`src/rtl/t1_retire_watchdog.sv`:
```
// Retire-progress watchdog producing the sticky sim-control status byte (0 run, 255 done, else error).
// Optional retire/gap statistics are enabled by defining T1_WATCHDOG_STATS_EN.
module t1_retire_watchdog #(
    parameter int TIMEOUT_W     = 32,
    parameter int DRAIN_CYCLES  = 64,
    parameter int OUTSTANDING_W = 8
) (
    input  logic                     clock,
    input  logic                     reset,
    input  logic [TIMEOUT_W-1:0]     timeout_limit,
    input  logic                     retire_valid,
    input  logic                     quit_valid,
    input  logic [7:0]               quit_code,
    input  logic [OUTSTANDING_W-1:0] outstanding,
    output logic [7:0]               status,
    output logic [7:0]               fail_code,
    output logic [TIMEOUT_W-1:0]     idle_cycles,
    output logic [63:0]              retired_total,
    output logic [TIMEOUT_W-1:0]     max_gap
);
    localparam int DRAIN_W = $clog2(DRAIN_CYCLES + 1);

    typedef enum logic [1:0] {S_RUN, S_DRAIN, S_DONE, S_ERROR} state_t;

    state_t               state_q, state_d;
    logic [7:0]           status_q, status_d;
    logic [7:0]           fail_q, fail_d;
    logic [TIMEOUT_W-1:0] idle_q, idle_d;
    logic [DRAIN_W-1:0]   drain_q, drain_d;
    logic                 active;
    logic                 gap_timeout;

    assign active = (state_q == S_RUN) || (state_q == S_DRAIN);
    // The gap expires on the edge whose idle count would reach the limit.
    assign gap_timeout = (timeout_limit != '0) && (idle_q == timeout_limit - TIMEOUT_W'(1));

    always_comb begin
        state_d  = state_q;
        status_d = status_q;
        fail_d   = fail_q;
        idle_d   = idle_q;
        drain_d  = drain_q;
        if (active) begin
            if (retire_valid)
                idle_d = '0;
            else if (idle_q != '1)
                idle_d = idle_q + TIMEOUT_W'(1);
        end
        case (state_q)
            S_RUN: begin
                if (quit_valid && quit_code != 8'd0) begin
                    state_d  = S_ERROR;
                    status_d = 8'd2;
                    fail_d   = quit_code;
                end else if (quit_valid) begin
                    state_d = S_DRAIN;
                    drain_d = '0;
                end else if (!retire_valid && gap_timeout) begin
                    state_d  = S_ERROR;
                    status_d = 8'd1;
                end
            end
            S_DRAIN: begin
                if (outstanding == '0) begin
                    state_d  = S_DONE;
                    status_d = 8'd255;
                end else if (drain_q == DRAIN_W'(DRAIN_CYCLES - 1)) begin
                    state_d  = S_ERROR;
                    status_d = 8'd3;
                end else begin
                    drain_d = drain_q + DRAIN_W'(1);
                end
            end
            default: ;
        endcase
    end

    always_ff @(posedge clock or negedge reset) begin
        if (!reset) begin
            state_q  <= S_RUN;
            status_q <= '0;
            fail_q   <= '0;
            idle_q   <= '0;
            drain_q  <= '0;
        end else begin
            state_q  <= state_d;
            status_q <= status_d;
            fail_q   <= fail_d;
            idle_q   <= idle_d;
            drain_q  <= drain_d;
        end
    end

    assign status      = status_q;
    assign fail_code   = fail_q;
    assign idle_cycles = idle_q;

`ifdef T1_WATCHDOG_STATS_EN
    logic [63:0]          retired_q, retired_d;
    logic [TIMEOUT_W-1:0] max_gap_q, max_gap_d;

    always_comb begin
        retired_d = retired_q;
        max_gap_d = max_gap_q;
        if (active && retire_valid) begin
            retired_d = retired_q + 64'd1;
            if (idle_q > max_gap_q)
                max_gap_d = idle_q;
        end
        // A gap that ends in a timeout never closes, so record it as it trips.
        if (state_q == S_RUN && state_d == S_ERROR && status_d == 8'd1 && idle_d > max_gap_q)
            max_gap_d = idle_d;
    end

    always_ff @(posedge clock or negedge reset) begin
        if (!reset) begin
            retired_q <= '0;
            max_gap_q <= '0;
        end else begin
            retired_q <= retired_d;
            max_gap_q <= max_gap_d;
        end
    end

    assign retired_total = retired_q;
    assign max_gap       = max_gap_q;
`else
    assign retired_total = '0;
    assign max_gap       = '0;
`endif
endmodule

```
`config.mk`:
```
export PLATFORM = asap7
export DESIGN_NAME = t1_retire_watchdog
export DESIGN_NICKNAME = d
export VERILOG_FILES = /design/src/rtl/t1_retire_watchdog.sv
export SDC_FILE = /design/constraint.sdc
export NUM_CORES = 1
export LEC_CHECK = 0
export ABC_AREA = 1
export BUFFER_PORTS_ARGS = -buffer_cell BUFx2_ASAP7_75t_R
export CAP_MARGIN = 30
export CORE_ASPECT_RATIO = 1.4
export CORE_MARGIN = 1.5
export CORE_UTILIZATION = 40
export CORNER = TC
export DETAILED_ROUTE_END_ITERATION = 10
export GPL_TIMING_DRIVEN = 0
export PLACE_DENSITY = 0.77
export SETUP_SLACK_MARGIN = 30.0
export SLEW_MARGIN = 10
export SYNTH_ARGS = -nofsm -noshare
export SYNTH_HDL_FRONTEND = slang
export SYNTH_SLANG_ARGS = --single-unit
```
`constraint.sdc`:
```
# times in ps, capacitances in fF
create_clock -name clock -period 410 [get_ports clock]
set_input_delay 61.5 -clock clock [delete_from_list [all_inputs] [get_ports clock]]
set_output_delay 61.5 -clock clock [all_outputs]
set_load 10 [all_outputs]
```
**Word level (Yosys, flattened, before mapping)**

Cells that the tools add are included.

- Output and inout bits: 144
- Logic and storage cells: 55
- Register bits after elaboration: 57
- Input port bits: 52

- Muxes and demuxes: 19
- $add $sub $neg: 3
- Equality and inequality tests: 12
- Reductions and logical operators: 16

Operators by type and width:

| operator | number |
|---|---|
| 32-bit two-way mux | 2 |
| 8-bit two-way mux | 5 |
| 32-bit by 1-bit adder with 32-bit output, second input constant | 1 |
| 32-bit == test | 1 |
| 32-bit inequality test, second input constant | 1 |
| 32-bit nonzero test | 1 |
| 32-bit by 1-bit subtractor with 32-bit output, second input constant | 1 |
| 7-bit two-way mux | 4 |
| 8-bit case mux with 2 select lines | 1 |
| 7-bit case mux with 2 select lines | 1 |
| 2-bit two-way mux | 5 |
| 8-bit zero test | 1 |
| 2-bit inequality test, second input constant | 4 |
| 8-bit nonzero test | 1 |
| 7-bit by 1-bit adder with 7-bit output, second input constant | 1 |
| 7-bit by 6-bit == test with 1-bit output, second input constant | 1 |
| 3-bit by 1-bit inequality test with 1-bit output, second input constant | 2 |
| 5-bit AND reduction | 1 |
| 4-bit by 2-bit inequality test with 1-bit output, second input constant | 1 |
| 2-bit case mux with 2 select lines | 1 |
| 2-bit AND reduction | 2 |
| 4-bit AND reduction | 1 |
| 2-bit nonzero test | 2 |
| 1-bit logical AND | 3 |
| 6 further kinds | 6 |

**Depth between registers and ports, before layout**

Gate-level depths: netlist (run 1).

- Word-level depth: 8
- Mapped depth: 17

**Least setup slack after synthesis (run 1)**

Ideal clock, no wire load.

- Path type: register -> register
- From: register idle_q[3] (netlist: idle_cycles[3])
- To: register idle_q[21] (netlist: idle_cycles[21])
- Arrival: 444.2 ps
- Buffers on the path: 1
- Period minus slack after synthesis: 462.9 ps
- Stages on the path, launching flop included: 17
- Setup time: 18.8 ps
- Slack: -52.9 ps
- Cells stage by stage: DFFASRHQNx1 > INVx2 > AND3x2 > AND2x4 > NAND2x2 > NOR2x2 > NAND2x2 > NOR2x2 > NAND2x2 > NOR2x2 > NAND2x2 > NOR2x2 > NAND2x2 > NAND2x2 > BUFx3 > NAND2x1 > OA21x2

- Longest elaborated chain between the ends: 3
- Elaborated cells on any way between the ends: 6
- Those cells by class: add/sub: 1; eq/ne: 1; mux: 2; reduce/logical: 2

RTL lines:

| what | RTL line | RTL |
|---|---|---|
| start, declared | 28 | `logic [TIMEOUT_W-1:0] idle_q, idle_d;` |
| start signal, assigned | 89 | `idle_q <= idle_d;` |
| 32-bit by 1-bit adder with 32-bit output or 32-bit inequality test (tied branches) | 47, 46 |  |
| 32-bit two-way mux or 2-bit nonzero test (tied branches) | - |  |
| 32-bit two-way mux or 2-bit AND reduction (tied branches) | - |  |

Several ways; a longest one is shown, not always the timed one. The select of a mux whose other input is x is not followed.
A chain may end at the register's enable or synchronous reset.

**Worst setup path in the final report (run 1)**

- From: register idle_q[0] (netlist: idle_cycles[0])
- To: register idle_q[19] (netlist: idle_cycles[19])

The elaborated chain is that of the path after synthesis.

==> results of run 1 <==
[per-layer routing]
layer  up-vias  wire length, um  GRT usage (%)
M1        2475                -              -
M2        3119              620           15.3
M3         369              953           16.7
M4          87              193           2.91
M5           0               85           2.03
M6           0                0              0
M7           -                0              0
[layout make-up]
type,instances,area (sq um),area share (%)
Sequential cell,52,19.7,19.6
Clock buffer,6,0.714,0.709
Multi-Input combinational cell,434,46.7,46.4
Inverter,92,4.16,4.13
Tap cell,120,3.50,3.47
Timing Repair Buffer,124,9.89,9.81
Clock inverter,2,0.219,0.217
Buffer,116,9.36,9.29
Tie cell,148,6.47,6.43
[per-stage QoR]
step,area (sq um),setup slack (ps)
floorplan,85.5,-44.1
finish,101,11.8
global placement,96.0,-73.3
CTS,100,11.3
detailed placement,96.0,-75.8
global route,101,-2.33
[cell usage after synthesis (all sizes together), types with 3 or more instances]
cell	count
AOI21	18
NAND2	82
INV	92
NOR2	112
NOR3	11
NAND3	16
OR3	17
AND3	15
OAI21	29
BUF	116
XNOR2	10
DFFASRHQN	52
AND4	3
OA21	20
OR4	6
AND2	23
XOR2	31
AO21	37
[path summary, 6_finish.rpt]
kind | from | endpoint | slack (ps) | depth (start not counted)
min reg2reg | status[0] | status[0] | 57 | 1
max reg2reg | idle_cycles[0] | idle_cycles[19] | 12 | 17
max in group asynchronous | reset | idle_cycles[10] | 317 | 1
min in group asynchronous | reset | status[6] | 43 | 1
min | quit_code[6] | fail_code[6] | 19 | 2
max | idle_cycles[0] | idle_cycles[19] | 12 | 17
[cell usage in the layout, fill, tap and decap left out, types with 3 or more instances in the layout]
| cell | instances |
|---|---|
| BUFx2_ASAP7_75t_R | 206 |
| NOR2x1_ASAP7_75t_R | 103 |
| TIELOx1_ASAP7_75t_R | 96 |
| INVx1_ASAP7_75t_R | 88 |
| NAND2x1_ASAP7_75t_R | 63 |
| DFFASRHQNx1_ASAP7_75t_R | 52 |
| TIEHIx1_ASAP7_75t_R | 52 |
| AO21x1_ASAP7_75t_R | 37 |
| XOR2x2_ASAP7_75t_R | 31 |
| OAI21x1_ASAP7_75t_R | 29 |
| BUFx3_ASAP7_75t_R | 24 |
| AND2x2_ASAP7_75t_R | 22 |
| OA21x2_ASAP7_75t_R | 20 |
| NAND2x2_ASAP7_75t_R | 19 |
| AOI21x1_ASAP7_75t_R | 18 |
| OR3x1_ASAP7_75t_R | 17 |
| NAND3x1_ASAP7_75t_R | 16 |
| AND3x1_ASAP7_75t_R | 14 |
| NOR3x1_ASAP7_75t_R | 11 |
| XNOR2x2_ASAP7_75t_R | 10 |
| NOR2x2_ASAP7_75t_R | 9 |
| BUFx12f_ASAP7_75t_R | 6 |
| OR4x1_ASAP7_75t_R | 6 |
| BUFx4_ASAP7_75t_R | 5 |
| AND4x1_ASAP7_75t_R | 3 |
| BUFx6f_ASAP7_75t_R | 3 |
[registers in the layout, indices dropped and copies added, names as in the netlist]
name / flops
drain_q: 7
fail_code: 8
idle_cycles: 32
state_q: 2
status: 3
[kinds of logic (layout without fill, tap and decap cells)]
kind of cell    after synthesis  in the layout  share of synthesized area, %
simple gates                287            287                          35.7
buf+inv                     208            340                          16.5
compound gates              106            106                          14.1
flops                        52             52                          25.2
xor+xnor                     41             41                          8.40
other cells                   2            148                         0.112
[power by group through the flow]
stage | clock (uW) | sequential [uW] | combinational, uW
floorplan | 0 | 105 | 111
global placement | 0 | 105 | 129
detailed placement | 0 | 105 | 129
CTS | 90.0 | 102 | 129
global route | 93.4 | 102 | 136
finish | 89.2 | 102 | 131
[repair_timing]
| item | 4_1_cts | 5_1_grt |
|---|---|---|
| resized for setup | 23 | 3 |
| endpoints found under the setup margin | 32 | 32 |
| pin swaps | 8 | 6 |
| cloned | 4 | 0 |
| setup buffers | 19 | 5 |
==> results.json, run 1 <==
{
  "worst-path-max-fanout": 7,
  "final_min_period_ps": 398,
  "slew_violations": 0,
  "power_report.internal_total_uw": 174,
  "start_util_pct": 41.1,
  "final.fill_count": 1010,
  "finClkSkew_ps": 5.84,
  "worst_ep_required_time_ps": 466,
  "num_antenna_cells": 0,
  "globalRouteOverflowTotal": 0,
  "num_rows": 60,
  "timing.hold.worst.class": "in2reg",
  "route.antenna.remaining_nets": 0,
  "synth_instances": 696,
  "category_of_the_critical_setup_timing_path": "reg2reg",
  "cts-htree-levels": 2,
  "global_route_wire_length_before_repair_um": 2910,
  "cts-root-to-sink-buffers": 2,
  "vias_per_cell": 5.53,
  "worst_pin_slew_ps": 235,
  "tritoncts": "built",
  "crit_path_top_delay_cell": "DFFASRHQNx1_ASAP7_75t_R",
  "synth-warning-count": 1,
  "post_synth_num_cell_types": 32,
  "fin_total_pwr_uw": 321,
  "timing.critical_path.arrival_ps": 454,
  "power.clock.fraction_pct": 27.7,
  "setup_viol_count_final": 0,
  "worst_path_most_repeated_cell": "NAND2x2_ASAP7_75t_R",
  "die_x_um": 14.8,
  "final.setup.tns_ps": 0,
  "fp.dieArea_sq_um": 290,
  "cts_root_buffer": "BUFx4_ASAP7_75t_R",
  "netlist_area_sq_um": 78.3,
  "post-dp-hpwl_um": 1540,
  "max_stage_delay_ps": 73,
  "postSynthAreaPerCell_sq_um": 0.112,
  "vias": 6050,
  "power.density_nw_per_um2": 3190,
  "cts_num_sinks": 52,
  "post_route_cells_drive_above_1_share_pct": 37.5,
  "cts_hold_buffers": 0,
  "endpoint_kind": "flip-flop",
  "cp-start-kind": "flip-flop",
  "place_congestion": 0.545,
  "cellLeakagePower_uw": 0.0914,
  "avgRoutedWirePerCell_um": 1.69,
  "seq_power_share_pct": 31.6,
  "power_frac_comb_pct": 40.6,
  "areaGrowthSynthToFinish_pct": 28.6,
  "io_buffer_count": 96,
  "grt_pass1_vias": 5668,
  "final_hold_vios": 0,
  "final_core_util_pct": 52.8,
  "floorplan.io_pins": 196,
  "outcome": "completed",
  "synth_area_leaders": "DFFASRHQNx1_ASAP7_75t_R, NOR2x1_ASAP7_75t_R, BUFx2_ASAP7_75t_R, NAND2x1_ASAP7_75t_R, XOR2x2_ASAP7_75t_R",
  "drtPass1Iterations": 3,
  "critical_path.cell_chain": "NOR2x2 > AND3x4 > AND2x4 > NAND2x2 > NOR2x2 > NAND2x2 > NOR2x2 > NAND2x2 > NOR2x2 > NAND2x2 > NOR2x2 > NAND2x2 > NAND2x2 > BUFx12f > BUFx12f > NAND2x2 > OAI21x1",
  "post-route-drc-count": 0,
  "grt_max_degree": 53,
  "net_total_in_the_final_layout": 1025,
  "max-vdd-ir-drop_mv": 1.84,
  "critical-path-top-delay-family": "simple AND/OR/NAND/NOR gates",
  "placed_cells": 1058,
  "cp_num_buf_inv": 2,
  "ys_ff_latch": 52,
  "track_usage_pct": 7.63,
  "wl_um": 1850,
  "fp.dieH_um": 19.6,
  "synth_top_area_cell": "DFFASRHQNx1_ASAP7_75t_R",
  "fraction_of_post_synthesis_cell_area_in_the_top_cell_type_by_area_pct": 25.2,
  "fin_crit_sh_pct": 97.1,
  "layoutNonFillerInstCount": 1094,
  "tritoncts.num_buffers": 5,
  "max_freq_ghz": 2.51,
  "path_clk_slew_ps": 31,
  "rsz_0062_raised_after_global_routing": "true",
  "swShare_pct": 45.9,
  "clkLatencyLatePin_ps": 62,
  "max-cap-violations": 0,
  "net-switching-power_uw": 148,
  "fin_hold_ws_ps": 19.3,
  "synthFlopType": "DFFASRHQNx1_ASAP7_75t_R",
  "ys_seq_area_share_pct": 25.2,
  "asyncSetResetFlopFracSynth_pct": 100,
  "drt_first_iter_violations": 125,
  "slew_headroom_pct": 26.5,
  "core-area_sq_um": 191
}
Note: power is estimated with default switching activity, not from simulation.
==> run 2, diff against run 1 <==
--- a/config.mk
+++ b/config.mk
@@ -13,10 +13,9 @@
 export CORE_UTILIZATION = 40
 export CORNER = TC
 export DETAILED_ROUTE_END_ITERATION = 10
-export GPL_TIMING_DRIVEN = 0
-export PLACE_DENSITY = 0.77
+export PLACE_DENSITY = 0.75
 export SETUP_SLACK_MARGIN = 30.0
-export SLEW_MARGIN = 10
+export SLEW_MARGIN = 20
 export SYNTH_ARGS = -nofsm -noshare
 export SYNTH_HDL_FRONTEND = slang
 export SYNTH_SLANG_ARGS = --single-unit
==> constraint.sdc (replaced) <==
# times in ps, capacitances in fF
create_clock -name clock -period 459 [get_ports clock]
set_input_delay 68.85 -clock clock [delete_from_list [all_inputs] [get_ports clock]]
set_output_delay 68.85 -clock clock [all_outputs]
set_load 10 [all_outputs]
==> run 2 against run 1 <==
Design area shrank 8.4%. Wire length down 3.8%. First-iteration DRC count decreased by 21%. Sequential power down 11%. Combinational power decreased by 21%. Critical path depth fell by 1. Global-route usage fell by 0.44 points. Cell count decreased by 9.4%. Setup slack better by 22 ps. Total power fell by 17%. Die area unchanged. Critical path type unchanged. Largest cell class unchanged. Highest routed layer unchanged.
==> results.json, run 2 (same netlist as run 1, synthesis figures left out) <==
{
  "outcome": "completed",
  "worst_r2r_startpoint": "idle_cycles[0]",
  "cp-start-kind": "flip-flop",
  "vias_per_cell": 5.85,
  "wl_m4_um": 188,
  "worst_pin_slew_ps": 72.9,
  "track_usage_pct": 7.19,
  "rsz_0062_raised_after_global_routing": "true",
  "worst_ep_required_time_ps": 503,
  "core-area_sq_um": 191,
  "r2r-end": "idle_cycles[25]",
  "max-cap-violations": 0,
  "cts-htree-levels": 2,
  "critPathLaunch": "idle_cycles[0]",
  "final.setup.tns_ps": 0,
  "finClkSkew_ps": 4.88,
  "setup_ws_ps": 34.0,
  "final.fill_count": 1097,
  "slew_violations": 0,
  "place_ws_ps": 20.4,
  "fp.dieH_um": 19.6,
  "post-route-drc-count": 0,
  "fin_hold_ws_ps": 11.1,
  "grt_pass1_vias": 5434,
  "tritoncts.num_buffers": 5,
  "grt_max_degree": 53,
  "vias": 5800,
  "floorplan.io_pins": 196,
  "path_clk_slew_ps": 29,
  "tritoncts": "built",
  "worst-path-max-fanout": 7,
  "max-vdd-ir-drop_mv": 1.12,
  "category_of_the_critical_setup_timing_path": "reg2reg",
  "regToRegSetupSlack_ps": 34,
  "io_buffer_count": 99,
  "fp.dieArea_sq_um": 290,
  "fin_crit_sh_pct": 92.6,
  "timing.hold.worst.class": "in2async",
  "areaGrowthSynthToFinish_pct": 17.8,
  "die_x_um": 14.8,
  "num_antenna_cells": 0,
  "most_common_library_cell_in_the_layout_ignoring_fill_and_taps": "NOR2x1_ASAP7_75t_R",
  "route.antenna.remaining_nets": 0,
  "max_freq_ghz": 2.35,
  "final_min_period_ps": 425,
  "placed_cell_area_sq_um": 88.5,
  "cts-root-to-sink-buffers": 2,
  "r2r.worst_path.cells": 16,
  "net_total_in_the_final_layout": 923,
  "globalRouteOverflowTotal": 0,
  "final_hold_vios": 0,
  "drt_first_iter_violations": 99,
  "num_rows": 60,
  "cts_root_buffer": "BUFx4_ASAP7_75t_R",
  "setup_viol_count_final": 0,
  "clkLatencyLatePin_ps": 60,
  "global_route_wire_length_before_repair_um": 2740,
  "wl_um": 1780,
  "routedLengthm2_um": 593,
  "place_congestion": 0.554,
  "cellLeakagePower_uw": 0.0747,
  "endpoint_kind": "flip-flop",
  "post-dp-hpwl_um": 1490,
  "number_of_flip_flops_under_the_largest_register_name": 32,
  "start_util_pct": 41.1,
  "avgRoutedWirePerCell_um": 1.80,
  "timing.critical_path.arrival_ps": 469,
  "cts_num_sinks": 52,
  "most-common-layout-cells": "NOR2x1_ASAP7_75t_R, BUFx2_ASAP7_75t_R, TIELOx1_ASAP7_75t_R, INVx1_ASAP7_75t_R, NAND2x1_ASAP7_75t_R",
  "postLayoutCellArea_sq_um": 92.2,
  "drtPass1Iterations": 4,
  "cts_hold_buffers": 0,
  "power.density_nw_per_um2": 2890,
  "m3WireLength_um": 894,
  "post_route_cells_drive_above_1_share_pct": 29.0,
  "slew_headroom_pct": 77.2
}
## run 2: per-stage QoR
stage	util [%]	total power (uW)	std cells
after floorplan	-	193	842
after global placement	46.4	194	960
after detailed placement	46.4	194	960
after CTS	47.1	265	973
after global routing	48.4	275	991
final	48.4	266	991
## run 2: repair_timing
action	in CTS	in global routing
gates resized for setup	1	7
pin swaps	1	8
cloned	4	0
endpoints found under the setup margin	18	26
setup buffers	2	16
## run 2: worst max-delay path: stages (launching register included)
cell                     delay, ps
DFFASRHQNx1_ASAP7_75t_R         74
NOR2x2_ASAP7_75t_R              19
AND3x4_ASAP7_75t_R              31
AND2x4_ASAP7_75t_R              22
NAND2x2_ASAP7_75t_R             16
NOR2x2_ASAP7_75t_R              14
NAND2x2_ASAP7_75t_R             20
NOR2x2_ASAP7_75t_R              16
NAND2x2_ASAP7_75t_R             20
NOR2x2_ASAP7_75t_R              15
NAND2x2_ASAP7_75t_R             21
NOR2x2_ASAP7_75t_R              20
NAND2x2_ASAP7_75t_R             27
NAND2x2_ASAP7_75t_R             23
BUFx6f_ASAP7_75t_R              30
NAND2x2_ASAP7_75t_R             11
OA21x2_ASAP7_75t_R              23
## run 2: worst max path at each step
| stage | cells past startpoint | slack, ps | to |
|---|---|---|---|
| after floorplan | 16 | 5 | idle_cycles[21] |
| after global placement | 16 | 27 | idle_cycles[26] |
| after detailed placement | 16 | 20 | idle_cycles[26] |
| after CTS | 16 | 35 | idle_cycles[25] |
| after global routing | 16 | 23 | idle_cycles[11] |
| final | 16 | 34 | idle_cycles[25] |
## run 2: area by class of cell
class / count / area, sq um / share of cell area, %
Tie cell: 148 / 6.47 / 7.02
Clock buffer: 7 / 0.787 / 0.853
Sequential cell: 52 / 19.7 / 21.4
Timing Repair Buffer: 136 / 11.1 / 12.1
Inverter: 92 / 4.11 / 4.46
Multi-Input combinational cell: 436 / 46.5 / 50.4
Tap cell: 120 / 3.50 / 3.79
## run 2: routing by layer
metal	GRT usage, %	share of wire, %
M6	0	0
M2	14.0	33
M4	2.96	11
M7	0	0
M3	15.4	50
M5	2.61	5.9
## run 2: power breakdown
group | total [uW] | switching, uW | internal [uW]
clock | 72.6 | 41.5 | 31.2
sequential | 90.9 | 0.0204 | 90.8
combinational | 103 | 81.1 | 21.6
total | 266 | 123 | 144
==> run 3, diff against run 2 <==
--- a/config.mk
+++ b/config.mk
@@ -6,7 +6,7 @@
 export NUM_CORES = 1
 export LEC_CHECK = 0
 export ABC_AREA = 1
-export BUFFER_PORTS_ARGS = -buffer_cell BUFx2_ASAP7_75t_R
+export BUFFER_PORTS_ARGS = -buffer_cell BUFx3_ASAP7_75t_R
 export CAP_MARGIN = 30
 export CORE_ASPECT_RATIO = 1.4
 export CORE_MARGIN = 1.5
@@ -14,6 +14,7 @@
 export CORNER = TC
 export DETAILED_ROUTE_END_ITERATION = 10
 export PLACE_DENSITY = 0.75
+export REMOVE_ABC_BUFFERS = 1
 export SETUP_SLACK_MARGIN = 30.0
 export SLEW_MARGIN = 20
 export SYNTH_ARGS = -nofsm -noshare
==> run 3 against run 2 <==
Design area is 0.89% lower. Total power is 2.0% higher. Core utilization is 0.43 points lower. Non-clock buffer count is 13 lower. Setup slack better by 7.9 ps. Clock-buffer cell count is 2 lower. Hold slack better by 8.1 ps. First-iteration DRC count is 11% lower. Register-to-register slack better by 8 ps. Clock skew is 0.21 ps higher. Critical path type unchanged. Critical endpoint is now idle_cycles[8].
==> results.json, run 3 (same netlist as run 1, synthesis figures left out) <==
{
  "io_buffer_count": 99,
  "num_rows": 60,
  "tritoncts": "built",
  "final_min_period_ps": 417,
  "top_layer": "M5",
  "setup_ws_ps": 41.8,
  "endpoint_of_the_worst_hold_timing_path": "fail_code[7]",
  "r2r.worst_path.cells": 16,
  "worst_pin_slew_ps": 172,
  "core-area_sq_um": 191,
  "r2r-end": "idle_cycles[8]",
  "post-route-drc-count": 0,
  "final_core_util_pct": 47.9,
  "place_congestion": 0.536,
  "drt_first_iter_violations": 88,
  "rsz_0062_raised_after_global_routing": "true",
  "fp.dieArea_sq_um": 290,
  "cp-start-kind": "flip-flop",
  "globalRouteOverflowTotal": 0,
  "power.density_nw_per_um2": 2970,
  "global_route_wire_length_before_repair_um": 2710,
  "start_util_pct": 41.1,
  "number_of_flip_flops_under_the_largest_register_name": 32,
  "timing.critical_path.arrival_ps": 464,
  "post_route_cells_drive_above_1_share_pct": 26.7,
  "post-dp-hpwl_um": 1460,
  "wl_m4_um": 175,
  "vias": 5583,
  "most-common-layout-cells": "BUFx3_ASAP7_75t_R, NOR2x1_ASAP7_75t_R, TIELOx1_ASAP7_75t_R, INVx1_ASAP7_75t_R, NAND2x1_ASAP7_75t_R",
  "max-cap-violations": 0,
  "slew_headroom_pct": 46.2,
  "cellLeakagePower_uw": 0.0750,
  "track_usage_pct": 7.19,
  "regToRegSetupSlack_ps": 42,
  "floorplan.io_pins": 196,
  "m3WireLength_um": 841,
  "avgRoutedWirePerCell_um": 1.78,
  "routedLengthm2_um": 632,
  "cts-htree-levels": 2,
  "cts-root-to-sink-buffers": 2,
  "endpoint_kind": "flip-flop",
  "fp.dieH_um": 19.6,
  "worst-path-max-fanout": 28,
  "worst_r2r_startpoint": "idle_cycles[3]",
  "tritoncts.num_buffers": 5,
  "wl_um": 1740,
  "slew_violations": 0,
  "hold_path_startpoint": "quit_code[7]",
  "place_ws_ps": 14.6,
  "fin_total_pwr_uw": 271,
  "category_of_the_critical_setup_timing_path": "reg2reg",
  "drtPass1Iterations": 4,
  "most_common_library_cell_in_the_layout_ignoring_fill_and_taps": "BUFx3_ASAP7_75t_R",
  "fin_crit_sh_pct": 90.9,
  "grt_pass1_vias": 5319,
  "areaGrowthSynthToFinish_pct": 16.8,
  "grt_max_degree": 53,
  "finClkSkew_ps": 5.09,
  "max-vdd-ir-drop_mv": 1.32,
  "worst_ep_required_time_ps": 506,
  "setup_viol_count_final": 0,
  "path_clk_slew_ps": 34,
  "whs_path_depth": 2,
  "final_hold_vios": 0,
  "route.antenna.remaining_nets": 0,
  "timing.hold.worst.class": "in2reg",
  "max_freq_ghz": 2.40,
  "vias_per_cell": 5.71,
  "num_antenna_cells": 0,
  "net_total_in_the_final_layout": 908,
  "cts_hold_buffers": 0,
  "die_x_um": 14.8,
  "outcome": "completed",
  "cts_num_sinks": 52,
  "cts_root_buffer": "BUFx4_ASAP7_75t_R",
  "clkLatencyLatePin_ps": 63
}
==> run 3: final cells by class <==
cell class,count,area [sq um]
clock buffers,5,0.510
clock inverters,3,0.525
fillers,1087,99.3
inverters,92,4.05
multi-input cells,434,45.6
flip-flops and latches,52,19.7
well taps,120,3.50
tie cells,148,6.47
repair buffers,123,11.1
==> run 3: timing repair <==
item	in CTS	in global routing
endpoints found under the setup margin	0	29
gates resized for setup	0	3
setup buffers	0	9
==> run 3: how the worst max path moves through the flow <==
stage | start | endpoint | slack (ps) | cells after the start
6_report | idle_cycles[3] | idle_cycles[8] | 42 | 16
5_1_grt | idle_cycles[3] | idle_cycles[8] | 28 | 16
4_1_cts | idle_cycles[3] | idle_cycles[18] | 31 | 16
3_5_place_dp | timeout_limit[1] | status[1] | 15 | 14
3_3_place_gp | timeout_limit[1] | status[6] | 19 | 14
2_1_floorplan | idle_cycles[3] | idle_cycles[30] | -109 | 15
==> run 3: worst max-delay path, cell delays in order (launching register included) <==
cell and delay [ps]:
DFFASRHQNx1_ASAP7_75t_R 75, INVx2_ASAP7_75t_R 16, AND3x2_ASAP7_75t_R 26, AND2x4_ASAP7_75t_R 23
NAND2x2_ASAP7_75t_R 15, NOR2x2_ASAP7_75t_R 17, NAND2x2_ASAP7_75t_R 22, NOR2x2_ASAP7_75t_R 18
NAND2x2_ASAP7_75t_R 19, NOR2x2_ASAP7_75t_R 14, NAND2x2_ASAP7_75t_R 21, NOR2x2_ASAP7_75t_R 19
NAND2x2_ASAP7_75t_R 18, NAND2x2_ASAP7_75t_R 15, BUFx10_ASAP7_75t_R 34, NAND2x1_ASAP7_75t_R 16
OA21x2_ASAP7_75t_R 23
==> run 3: metal layers <==
metal / vias up / track usage (%)
M7: - / 0
M5: 0 / 2.57
M3: 348 / 14.9
M1: 2241 / -
M6: 0 / 0
M2: 2904 / 14.5
M4: 90 / 3.11
==> run 3: metrics by stage <==
| step | hold WS [ps] | instance area [sq um] | setup TNS (ps) | std cells |
|---|---|---|---|---|
| 2_1_floorplan | 47.7 | 75.8 | -2212 | 726 |
| 3_3_place_gp | 58.4 | 89.4 | 0 | 960 |
| 3_5_place_dp | 59.5 | 89.4 | 0 | 960 |
| 4_1_cts | 16.9 | 90.5 | 0 | 968 |
| 5_1_grt | 14.3 | 91.4 | 0 | 977 |
| 6_report | 19.2 | 91.4 | 0 | 977 |
==> run 3: power breakdown <==
group	switching (uW)	total, uW	internal [uW]
clock	52.1	76.4	24.3
sequential	0.0204	90.7	90.7
combinational	81.2	104	23.1
total	133	271	138
